===== src/rtl/ge_sample_master.sv =====
// ge_sample_master: Avalon-MM master that pushes each stream sample into the effect slave, polls for the result and streams it out
module ge_sample_master (
  input  logic        clk,
  input  logic        reset,
  input  logic        soft_reset_req,
  input  logic [31:0] s_in_data,
  input  logic        s_in_valid,
  output logic        s_in_ready,
  output logic [31:0] s_out_data,
  output logic        s_out_valid,
  input  logic        s_out_ready,
  output logic [4:0]  avm_address,
  output logic        avm_write,
  output logic        avm_read,
  output logic [31:0] avm_writedata,
  input  logic [31:0] avm_readdata,
  input  logic        avm_waitrequest,
  output logic [15:0] drop_count,
  output logic        busy
);
  localparam logic [4:0] ADDR_DATA   = 5'd5;
  localparam logic [4:0] ADDR_STATUS = 5'd3;
  localparam logic [4:0] ADDR_RESET  = 5'd7;
  localparam logic [4:0] POLL_LIMIT  = 5'd16;
  typedef enum logic [2:0] {IDLE, WR_SMP, RD_DAT, WT_DAT, RD_ST, WT_ST, EMIT, SRST} state_t;
  state_t      state_q, state_d;
  logic [31:0] wdata_q, wdata_d, res_q, res_d;
  logic [4:0]  addr_q, addr_d, poll_q, poll_d, poll_inc;
  logic [15:0] drop_q, drop_d, drop_inc;
  logic        wr_q, wr_d, rd_q, rd_d, rdy_q, rdy_d, ov_q, ov_d, pend_q, pend_d;
  assign poll_inc = poll_q + 5'd1;
  assign drop_inc = drop_q + {15'd0, drop_q != 16'hFFFF};
  always_comb begin
    state_d = state_q;
    wdata_d = wdata_q;
    res_d   = res_q;
    addr_d  = addr_q;
    poll_d  = poll_q;
    drop_d  = drop_q;
    wr_d    = wr_q;
    rd_d    = rd_q;
    ov_d    = ov_q;
    pend_d  = pend_q | soft_reset_req;
    case (state_q)
      IDLE:
        if (pend_q) begin
          state_d = SRST;
          wr_d    = 1'b1;
          addr_d  = ADDR_RESET;
          wdata_d = '0;
        end else if (s_in_valid && rdy_q) begin
          state_d = WR_SMP;
          wr_d    = 1'b1;
          addr_d  = ADDR_DATA;
          wdata_d = s_in_data;
          poll_d  = '0;
        end
      WR_SMP:
        if (!avm_waitrequest) begin
          state_d = RD_DAT;
          wr_d    = 1'b0;
          rd_d    = 1'b1;
        end
      RD_DAT:
        if (!avm_waitrequest) begin
          state_d = WT_DAT;
          rd_d    = 1'b0;
        end
      WT_DAT: begin
        res_d   = avm_readdata;
        state_d = RD_ST;
        rd_d    = 1'b1;
        addr_d  = ADDR_STATUS;
      end
      RD_ST:
        if (!avm_waitrequest) begin
          state_d = WT_ST;
          rd_d    = 1'b0;
        end
      WT_ST:
        if (avm_readdata[4]) begin
          state_d = IDLE;
          drop_d  = drop_inc;
        end else if (avm_readdata[3]) begin
          poll_d  = poll_inc;
          state_d = poll_inc < POLL_LIMIT ? RD_DAT : IDLE;
          rd_d    = poll_inc < POLL_LIMIT;
          addr_d  = ADDR_DATA;
          drop_d  = poll_inc < POLL_LIMIT ? drop_q : drop_inc;
        end else begin
          state_d = EMIT;
          ov_d    = 1'b1;
        end
      EMIT:
        if (s_out_ready) begin
          state_d = IDLE;
          ov_d    = 1'b0;
        end
      SRST:
        if (!avm_waitrequest) begin
          state_d = IDLE;
          wr_d    = 1'b0;
          pend_d  = soft_reset_req;
        end
      default: state_d = IDLE;
    endcase
    // a newly arriving soft reset request closes the input immediately
    rdy_d = (state_d == IDLE) && !pend_d;
  end
  always_ff @(posedge clk or negedge reset)
    if (!reset) begin
      state_q <= IDLE;
      wdata_q <= '0;
      res_q   <= '0;
      addr_q  <= '0;
      poll_q  <= '0;
      drop_q  <= '0;
      wr_q    <= 1'b0;
      rd_q    <= 1'b0;
      rdy_q   <= 1'b1;
      ov_q    <= 1'b0;
      pend_q  <= 1'b0;
    end else begin
      state_q <= state_d;
      wdata_q <= wdata_d;
      res_q   <= res_d;
      addr_q  <= addr_d;
      poll_q  <= poll_d;
      drop_q  <= drop_d;
      wr_q    <= wr_d;
      rd_q    <= rd_d;
      rdy_q   <= rdy_d;
      ov_q    <= ov_d;
      pend_q  <= pend_d;
    end
  assign s_in_ready    = rdy_q;
  assign s_out_valid   = ov_q;
  assign s_out_data    = res_q;
  assign avm_address   = addr_q;
  assign avm_write     = wr_q;
  assign avm_read      = rd_q;
  assign avm_writedata = wdata_q;
  assign drop_count    = drop_q;
  assign busy          = state_q != IDLE;
endmodule

===== config.mk =====
export PLATFORM = ihp-sg13g2
export DESIGN_NAME = ge_sample_master
export DESIGN_NICKNAME = d
export VERILOG_FILES = /design/src/rtl/ge_sample_master.sv
export SDC_FILE = /design/constraint.sdc
export NUM_CORES = 1
export LEC_CHECK = 0
export BUFFER_PORTS_ARGS = -buffer_cell sg13g2_buf_2
export CAP_MARGIN = 30
export CORE_MARGIN = 20
export CORE_UTILIZATION = 45
export DETAILED_ROUTE_END_ITERATION = 6
export GPL_TIMING_DRIVEN = 0
export PLACE_DENSITY = 0.77
export REMOVE_ABC_BUFFERS = 1
export SYNTH_ARGS = -nofsm -noshare
export SYNTH_HDL_FRONTEND = slang
export SYNTH_SLANG_ARGS = --single-unit

===== constraint.sdc =====
create_clock -name clk -period 1.17 [get_ports clk]
set_clock_uncertainty 0.05 [all_clocks]
set_input_delay 0.0585 -clock clk [delete_from_list [all_inputs] [get_ports clk]]
set_output_delay 0.0585 -clock clk [all_outputs]
set_load 0.01 [all_outputs]

==> summary.md, run 1 <==
| Metric | Value |
|---|---|
| Clock transition at path regs | `0.04 ns` |
| Crit-path cells | `buf_8, or3_1, nor4_2, buf_2, buf_2, nor2_2, buf_1, a21o_1` |
| CTS H-tree lvls | `4` |
| Measured slew at the worst slew-check pin | `0.249 ns` |
| RSZ-0062 raised after global routing | `yes` |
| Warnings, synthesis | `1` |
| FMAX | `0.802 GHz` |
| Tmin final | `1.25 ns` |
| Worst Path Arrival | `1.41 ns` |
| Row count | `33` |
| Initial antenna violation count | `0` |
| Synth Register Bits | `96` |
| Vias in the first global route | `3910` |
| Setup Crit Path Kind | `flop to flop` |
| Failing checks | `max-fanout violations, negative setup slack` |
| Worst hold path class | `primary input to flop` |
| Most frequent CP cell | `buf_2` |
| Drt drc | `0` |
| CTS root buf | `buf_4` |
| Place WS | `-0.376 ns` |
| Post-synthesis simple-gate area fraction | `11.3%` |
| Compound-Gate Fraction of Synth Area | `9.03%` |
| Die area | `0.0284 mm2` |
| Worst hold slack | `0.114 ns` |
| Router iterations before antenna repair | `4` |
| # placed instances | `542` |
| Total Routed Length | `19700 um` |
| Req. time, crit path | `1.33 ns` |
| Post-route non-filler standard cell count | `658` |
| Die width | `168 um` |
| Crit path max fanout | `5` |
| DP Area | `0.00900 mm2` |
| Register area share after synthesis | `63.4%` |
| Finished layout cell area | `0.0111 mm2` |
| Port bufs | `157` |
| # diodes | `0` |
| PnR worst setup slack | `-0.0776 ns` |
| CTS buffer count | `17` |
| Slowest-stage cell, CP | `dfrbpq_2` |
| Layout cell share with drive strength beyond 1 | `35.4%` |
| XOR/XNOR Fraction of Synth Area | `2.93%` |
| Multiplexer share of the synthesized area | `7.83%` |
| Final core occ | `69.3%` |
| Starting density of the core | `46.4%` |
| Final HPWL DP | `13100 um` |
| Area delta synth->final | `49.4%` |
| Startpoint Class | `flop` |
| Post-route clock period utilization | `107%` |
| Largest net degree at the start of global routing | `17` |
| Slew headroom | `90.1%` |
| Final hold violations | `0` |
| GP Congestion | `0.588` |
| Total congestion overflow | `0` |
| IO Count | `160` |
| Critical Path Sink Type | `flop` |
| Static leakage | `0.417 uW` |
| Mapped Cells | `360` |
| DRT iter0 DRCs | `173` |
| Fill cell count | `677` |
| Pwr/cell area | `1040 mW/mm2` |
| Max Root-Sink Buffers | `2` |
| Nets | `730` |
| Clock sink count | `96` |
| Post-synthesis average cell area | `20.6 um2` |
| Final setup viols | `44` |
| Slew Limit Fails | `0` |
| Synth unique cells | `30` |
| Antenna viol nets, final | `0` |
| Max-fanout violation count | `1` |
| Core area | `0.0160 mm2` |
| Number of vias in the routed layout | `3828` |
| Die H | `168 um` |
| Tot GR Track Use | `9.18%` |
| CTS tree | `built` |
| Max IR drop VDD | `0.0137 V` |
| Tap Count | `0` |
| Largest family of logic cells by synthesized area | `simple AND/OR/NAND/NOR gates` |
| Max-cap violations | `0` |
| Status | `finished, violations left` |
| Clk Latency, worst-skew pair | `0.33 ns` |
| Routed len/inst | `30.0 um` |
| CP max stage delay | `0.20 ns` |
| Synth Cell Area | `0.00742 mm2` |
| First-pass GRT wire length | `29000 um` |
| Vias per std cell | `5.82` |
==> where the power goes <==
group / switching (uW) / total (uW) / internal, uW
Clock: 788 / 1820 / 1030
Sequential: 466 / 6470 / 6000
Combinational: 1580 / 3290 / 1710
==> path summary, 6_finish.rpt <==
check	cells after the start	slack [ns]	from	to
worst max-delay path	8	-0.08	state_q[1]	poll_q[4]
worst min register to register	1	0.23	avm_address[0]	avm_address[0]
worst min-delay path	5	0.11	s_in_valid	avm_write
min in group asynchronous	3	0.18	reset	s_out_data[30]
max in group asynchronous	5	0.28	reset	avm_address[0]
worst max register to register	8	-0.08	state_q[1]	poll_q[4]
==> layout by cell type, fill, tap and decap left out, types with 4 or more instances in the layout <==
cell | synthesis | final
buf_2 | 4 | 170
dfrbpq_1 | 96 | 87
dlygate4sd3_1 | 0 | 67
inv_1 | 45 | 43
buf_1 | 13 | 43
a22oi_1 | 36 | 36
mux2_1 | 32 | 32
buf_8 | 0 | 26
o21ai_1 | 15 | 15
xnor2_1 | 14 | 14
nand4_1 | 11 | 11
and2_1 | 11 | 10
nand3_1 | 9 | 9
buf_4 | 2 | 9
dfrbpq_2 | 0 | 9
nand2_1 | 10 | 8
nor2_1 | 11 | 8
nand2b_1 | 8 | 7
nor2b_1 | 8 | 6
nor3_1 | 5 | 5
a21oi_2 | 1 | 5
a21oi_1 | 8 | 4
==> state kept, by name, indices dropped and copies added (netlist names) <==
signal and count:
avm_writedata 32, s_out_data 32, drop_count 16, poll_q 5, avm_address 3, state_q 3
avm_read 1, avm_write 1, pend_q 1, s_in_ready 1, s_out_valid 1
==> cells in the mapped netlist <==
library cell | instances | share of area (%)
a21o_1 | 1 | 0.17
a21oi_1 | 8 | 0.98
a21oi_2 | 1 | 0.20
a221oi_1 | 3 | 0.59
a22oi_1 | 36 | 5.3
and2_1 | 11 | 1.3
and3_1 | 3 | 0.51
and4_1 | 3 | 0.59
buf_1 | 13 | 1.3
buf_2 | 4 | 0.49
buf_4 | 2 | 0.39
dfrbpq_1 | 96 | 63
inv_1 | 45 | 3.3
mux2_1 | 32 | 7.8
nand2_1 | 10 | 0.98
nand2b_1 | 8 | 0.98
nand3_1 | 9 | 1.1
nand3b_1 | 2 | 0.34
nand4_1 | 11 | 1.6
nor2_1 | 11 | 1.1
nor2b_1 | 8 | 0.98
nor3_1 | 5 | 0.61
nor4_1 | 1 | 0.15
nor4_2 | 1 | 0.29
o21ai_1 | 15 | 1.8
or2_1 | 3 | 0.37
or3_1 | 2 | 0.34
tielo | 1 | 0.098
xnor2_1 | 14 | 2.7
xor2_1 | 1 | 0.20
==> routing by layer <==
layer	track usage, %	wire (um)	vias to the layer above
Metal5	0	0	-
Metal3	12.6	7780	89
Metal2	25.8	11500	1821
Metal4	0	436	0
Metal1	-	-	1918
==> final cells by class <==
| type | instances | area [um2] | share of cell area, % |
|---|---|---|---|
| Sequential cell | 96 | 4720 | 42.6 |
| Timing Repair Buffer | 299 | 3350 | 30.2 |
| Multi-Input combinational cell | 199 | 2360 | 21.3 |
| Clock buffer | 17 | 392 | 3.54 |
| Inverter | 45 | 252 | 2.27 |
| Tie cell | 2 | 14.5 | 0.131 |
==> logic make-up (layout without fill, tap and decap cells) <==
logic type	count (synthesis)	in the layout
xor+xnor	15	15
other cells	1	2
buf+inv	64	361
flops	96	96
compound gates	64	64
simple gates	88	88
mux	32	32
==> worst max-delay path, delay by kind of cell, from the launching register on <==
kind / cells / cell delay, ns
AO/OA/AOI/OAI: 1 / 0.11
buffers and inverters: 4 / 0.40
flip-flops: 1 / 0.20
AND/OR/NAND/NOR: 3 / 0.38
==> what timing repair did <==
action / 4_1_cts / 5_1_grt
setup endpoints to repair: 89 / 80
hold buffers: 67 / 0
setup buffers: 24 / 13
hold endpoints to repair: 71 / 0
pin swaps: 27 / 12
resized for setup: 60 / 23
==> stage by stage <==
step,setup TNS [ns],power [uW]
after floorplan,-39.18,7820
after global placement,-101.82,9030
after detailed placement,-22.09,9210
after CTS,-2.30,11400
after global routing,-4.50,12100
final,-1.69,11600
(Power assumes the default switching activity.)
==> run 2, diff against run 1 <==
--- a/config.mk
+++ b/config.mk
@@ -12,7 +12,6 @@
 export DETAILED_ROUTE_END_ITERATION = 6
 export GPL_TIMING_DRIVEN = 0
 export PLACE_DENSITY = 0.77
-export REMOVE_ABC_BUFFERS = 1
 export SYNTH_ARGS = -nofsm -noshare
 export SYNTH_HDL_FRONTEND = slang
 export SYNTH_SLANG_ARGS = --single-unit
==> run 2 against run 1 <==
Against the previous run: the run still ends with max-fanout violations, negative setup slack unresolved; sequential share of layout area shrank 2.9 points; maximum frequency shrank 5.9%; global-route usage is essentially flat; largest cell class unchanged.
==> summary.md, run 2 (same netlist as run 1, synthesis figures left out) <==
| Metric | Value |
|---|---|
| Top cell family by delay on the critical path | `simple AND/OR/NAND/NOR gates` |
| Router iterations before antenna repair | `4` |
| Crit path from | `poll_q[1]` |
| Max-cap violations | `0` |
| Die area | `0.0284 mm2` |
| PnR worst setup slack | `-0.156 ns` |
| Crit-path cells | `and4_1, mux2_1, a21oi_2, buf_8, buf_16, buf_16, nand4_1, xnor2_1` |
| Core area | `0.0160 mm2` |
| Clock share of power | `16.7%` |
| Largest net degree at the start of global routing | `17` |
| Die H | `168 um` |
| Area delta synth->final | `60.1%` |
| Startpoint Class | `flop` |
| Slowest-stage cell, CP | `mux2_1` |
| Hold Path Stages | `4` |
| Max IR drop VDD | `0.0117 V` |
| Antenna viol nets, final | `0` |
| First-pass GRT wire length | `28800 um` |
| Routed len/inst | `30.8 um` |
| Row count | `33` |
| Tmin final | `1.33 ns` |
| CTS root buf | `buf_4` |
| CP max stage delay | `0.20 ns` |
| FMAX | `0.754 GHz` |
| # placed instances | `550` |
| Failing checks | `max-fanout violations, negative setup slack` |
| Pwr/cell area | `1040 mW/mm2` |
| RSZ-0062 raised after global routing | `yes` |
| Worst setup endpoint | `drop_count[13]` |
| CTS tree | `built` |
| Number of vias in the routed layout | `3935` |
| Combinational share of power | `31.0%` |
| Req. time, crit path | `1.33 ns` |
| CTS H-tree lvls | `4` |
| Max-fanout violation count | `1` |
| Sequential Power Share | `52.3%` |
| Reg2reg setup slack | `-0.16 ns` |
| Tap Count | `0` |
| DRT iter0 DRCs | `199` |
| Metal2 GRT Util | `27.2%` |
| Worst hold slack | `0.0757 ns` |
| Drt drc | `0` |
| Final hold violations | `0` |
| Status | `finished, violations left` |
| Static leakage | `0.386 uW` |
| CTS buffer count | `17` |
| Total Routed Length | `21100 um` |
| Port bufs | `157` |
| Global routing's busiest layer | `Metal2` |
| Max Root-Sink Buffers | `2` |
| Starting density of the core | `46.4%` |
| Crit path max fanout | `7` |
| Levels on crit path | `8` |
| Final setup viols | `52` |
| Slew headroom | `90.0%` |
| GP Congestion | `0.534` |
| Worst Path Arrival | `1.49 ns` |
| Clock sink count | `96` |
| Tot GR Track Use | `9.20%` |
| Clk Latency, worst-skew pair | `0.33 ns` |
| # diodes | `0` |
| Post-route non-filler standard cell count | `687` |
| IO Count | `160` |
| Critical Path Sink Type | `flop` |
| Slew Limit Fails | `0` |
| GR Layer Usage Metal4 | `0.129%` |
| Pint | `9290 uW` |
| Clock transition at path regs | `0.04 ns` |
| Crit path buffers/inverters | `3` |
| Nets | `744` |
| Most frequent CP cell | `buf_16` |
| Sw Ratio | `24.7%` |
| Metal3 Resource Use GR | `11.5%` |
| Commonest cells after routing, fill and taps aside | `buf_2, dfrbpq_1, dlygate4sd3_1` |
| Most common cell after layout, fill and taps aside | `buf_2` |
| Fill cell count | `633` |
| Worst hold path class | `primary input to flop` |
| Die width | `168 um` |
| Total congestion overflow | `0` |
| R2R Path Start | `poll_q[1]` |
| Layout cell share with drive strength beyond 1 | `35.4%` |
| Vias per std cell | `5.73` |
| R2R cell count | `8` |
| Final HPWL DP | `13100 um` |
| Reg2reg end | `drop_count[13]` |
| Switching Power | `3040 uW` |
| Setup Crit Path Kind | `flop to flop` |
| Vias in the first global route | `3843` |
| Initial antenna violation count | `0` |
| Post-route clock period utilization | `113%` |
| Measured slew at the worst slew-check pin | `0.251 ns` |
## run 2: cell count changes in the layout (fill, tap and decap cells not counted), moves of 2 or more
cell / change
buf_4: -2
buf_2: -6
buf_8: +4
buf_1: +18
buf_16: +14
## run 2: worst reg2reg max path, delay by kind of cell, from the launching register on
kind	cells	stage delay, ns
compound gates	1	0.11
xor+xnor	1	0.12
buf+inv	3	0.24
flops	1	0.19
mux	1	0.20
simple gates	2	0.30
## run 2: metrics by stage
stage                     worst slack [ns]  total power (uW)  cell area, um2  utilization (%)  setup TNS, ns
after floorplan                    -0.0269              7890            7450                -        -0.0535
after global placement              -0.347              9080            8870             55.5         -42.58
after detailed placement            -0.540              9270            9100             57.0         -27.57
after CTS                           -0.159             11700           11200             70.1          -1.79
after global routing                -0.214             12800           11900             74.3          -5.66
final                               -0.156             12300           11900             74.3          -2.92
## run 2: worst min path at each step
stage / startpoint / endpoint / slack (ns)
after floorplan: reset / avm_address[0] / 0.11
after global placement: soft_reset_req / pend_q / 0.20
after detailed placement: soft_reset_req / pend_q / 0.19
after CTS: avm_readdata[3] / state_q[2] / 0.01
after global routing: avm_readdata[3] / state_q[2] / 0.05
final: avm_readdata[3] / state_q[2] / 0.08
## run 2: routing by layer
layer	part of all wire, %	vias up	routed length [um]
Metal5	0	-	0
Metal4	3.7	0	783
Metal3	34	126	7280
Metal2	62	1853	13100
Metal1	-	1956	-
## run 2: final cells by class
cell class / instances / area, um2 / share of cell area [%]
buffer: 16 / 352 / 2.96
clock buffer: 32 / 501 / 4.22
sequential: 96 / 4720 / 39.7
multi-input combinational: 199 / 2360 / 19.9
tie: 2 / 14.5 / 0.122
inverter: 45 / 254 / 2.14
timing repair buffer: 297 / 3680 / 31.0
## run 2: repair_timing
item	CTS	global route
hold buffers	68	0
hold endpoints to repair	71	0
pin swaps	15	45
setup buffers	23	20
endpoints found under the setup margin	91	68
resized for setup	56	59
## run 2: power groups by stage
stage	combinational [uW]	sequential (uW)	clock (uW)
floorplan	1320	6570	0
global placement	2670	6410	0
detailed placement	2810	6460	0
CTS	3250	6420	2080
global route	4070	6530	2200
finish	3820	6450	2060
==> run 3, diff against run 2 <==
--- a/config.mk
+++ b/config.mk
@@ -11,7 +11,8 @@
 export CORE_UTILIZATION = 45
 export DETAILED_ROUTE_END_ITERATION = 6
 export GPL_TIMING_DRIVEN = 0
-export PLACE_DENSITY = 0.77
+export PLACE_DENSITY = 0.83
+export SKIP_LAST_GASP = 1
 export SYNTH_ARGS = -nofsm -noshare
 export SYNTH_HDL_FRONTEND = slang
 export SYNTH_SLANG_ARGS = --single-unit
==> run 3 against run 2 <==
Against the previous run: die area unchanged; worst setup slack got worse by 0.0013 ns; critical path type unchanged; the flow still finishes with violations (max-fanout violations, negative setup slack); maximum frequency hardly changed.
==> summary.md, run 3 (same netlist as run 1, synthesis figures left out) <==
| Metric | Value |
|---|---|
| Post-Route Setup TNS | `-6.62 ns` |
| Setup Crit Path Kind | `flop to flop` |
| Tmin final | `1.33 ns` |
| Place WS | `-0.556 ns` |
| Die area | `0.0284 mm2` |
| Status | `finished, violations left` |
| Worst Path Arrival | `1.48 ns` |
| Crit path max fanout | `7` |
| Vias per std cell | `6.04` |
| Post-route non-filler standard cell count | `697` |
| Port bufs | `157` |
| Pwr/cell area | `1060 mW/mm2` |
| Critical Path Sink Type | `flop` |
| Slew headroom | `89.8%` |
| Routed len/inst | `33.0 um` |
| Drt drc | `0` |
| Max-cap violations | `0` |
| Total Routed Length | `23000 um` |
| Row count | `33` |
| IO Count | `160` |
| Max IR drop VDD | `0.0203 V` |
| Storage element area | `0.00472 mm2` |
| # diodes | `0` |
| Measured slew at the worst slew-check pin | `0.255 ns` |
| Multi-input gate area | `0.00238 mm2` |
| Nets | `754` |
| RSZ-0062 raised after global routing | `yes` |
| Die H | `168 um` |
| Fill cell count | `586` |
| Tap Count | `0` |
| CTS root buf | `buf_4` |
| Layout cell share with drive strength beyond 1 | `36.3%` |
| # placed instances | `550` |
| Post-route clock period utilization | `113%` |
| Max Root-Sink Buffers | `2` |
| Req. time, crit path | `1.32 ns` |
| Clock sink count | `96` |
| DRT iter0 DRCs | `259` |
| Worst hold path class | `primary input to asynchronous set/reset pin` |
| Total congestion overflow | `0` |
| PnR worst setup slack | `-0.157 ns` |
| Static leakage | `0.395 uW` |
| Final hold violations | `0` |
| Antenna viol nets, final | `0` |
| Commonest cells after routing, fill and taps aside | `buf_2, dfrbpq_1, dlygate4sd3_1` |
| DP Area | `0.00910 mm2` |
| Most common cell after layout, fill and taps aside | `buf_2` |
| Tot GR Track Use | `9.66%` |
| Failing checks | `max-fanout violations, negative setup slack` |
| Final HPWL DP | `13600 um` |
| CTS H-tree lvls | `4` |
| First-pass GRT wire length | `30300 um` |
| Initial antenna violation count | `0` |
| Number of vias in the routed layout | `4210` |
| Largest net degree at the start of global routing | `17` |
| Max-fanout violation count | `1` |
| Vias in the first global route | `3999` |
| Die width | `168 um` |
| CTS tree | `built` |
| Clk Latency, worst-skew pair | `0.34 ns` |
| Final setup viols | `85` |
| GP Congestion | `0.534` |
| Core area | `0.0160 mm2` |
| Router iterations before antenna repair | `4` |
| Startpoint Class | `flop` |
| Finished layout cell area | `0.0118 mm2` |
| Slew Limit Fails | `0` |
| Area delta synth->final | `59.6%` |
| Clock transition at path regs | `0.04 ns` |
| FMAX | `0.753 GHz` |
| Final core occ | `74.1%` |
| Starting density of the core | `46.4%` |
| CTS buffer count | `17` |
[run 3: cell types whose count changed in the layout (fill, tap and decap cells not counted), sizes merged]
cell  before  now
buf      277  287
[run 3: per-layer routing]
layer / vias up / track usage, % / wire length (um)
Metal5: - / 0 / 49
Metal4: 5 / 0.742 / 1940
Metal3: 227 / 11.4 / 7590
Metal2: 1999 / 28.7 / 13500
Metal1: 1979 / - / -
[run 3: per-stage QoR]
step	hold WS, ns	power [uW]
2_1_floorplan	0.106	7890
3_3_place_gp	0.193	9080
3_5_place_dp	0.199	9300
4_1_cts	0.0758	11800
5_1_grt	0.0979	13000
6_report	0.0886	12600
[run 3: layout make-up]
type | count | share of cell area (%)
inverter | 45 | 2.13
tie | 2 | 0.123
timing repair buffer | 308 | 31.0
clock buffer | 32 | 4.23
sequential | 96 | 39.9
buffer | 15 | 2.53
multi-input combinational | 199 | 20.1
[run 3: path summary, 6_finish.rpt]
kind | from | endpoint | slack [ns] | cells past startpoint
max | state_q[1] | drop_count[7] | -0.16 | 9
min | reset | drop_count[7] | 0.09 | 2
max reg2reg | state_q[1] | drop_count[7] | -0.16 | 9
min reg2reg | s_out_data[4] | s_out_data[4] | 0.24 | 2
max in group asynchronous | reset | s_out_data[3] | 0.32 | 5
min in group clk | avm_readdata[3] | poll_q[3] | 0.11 | 5
[run 3: critical path, stage by stage, from the launching register on]
cell and delay, ns:
dfrbpq_1 0.19, buf_2 0.09, buf_8 0.08, nand3b_1 0.11
buf_4 0.10, a21oi_2 0.10, buf_8 0.11, buf_8 0.08
nand4_1 0.14, xnor2_1 0.15
[run 3: timing repair]
item | CTS | global route
pin swaps | 15 | 40
hold endpoints to repair | 70 | 0
endpoints found under the setup margin | 90 | 80
gates resized for setup | 57 | 64
hold buffers | 68 | 0
setup buffers | 27 | 27
[run 3: where the power goes]
group	internal (uW)	switching, uW
combinational	2190	1860
clock	1180	866
sequential	5990	467
total	9360	3200
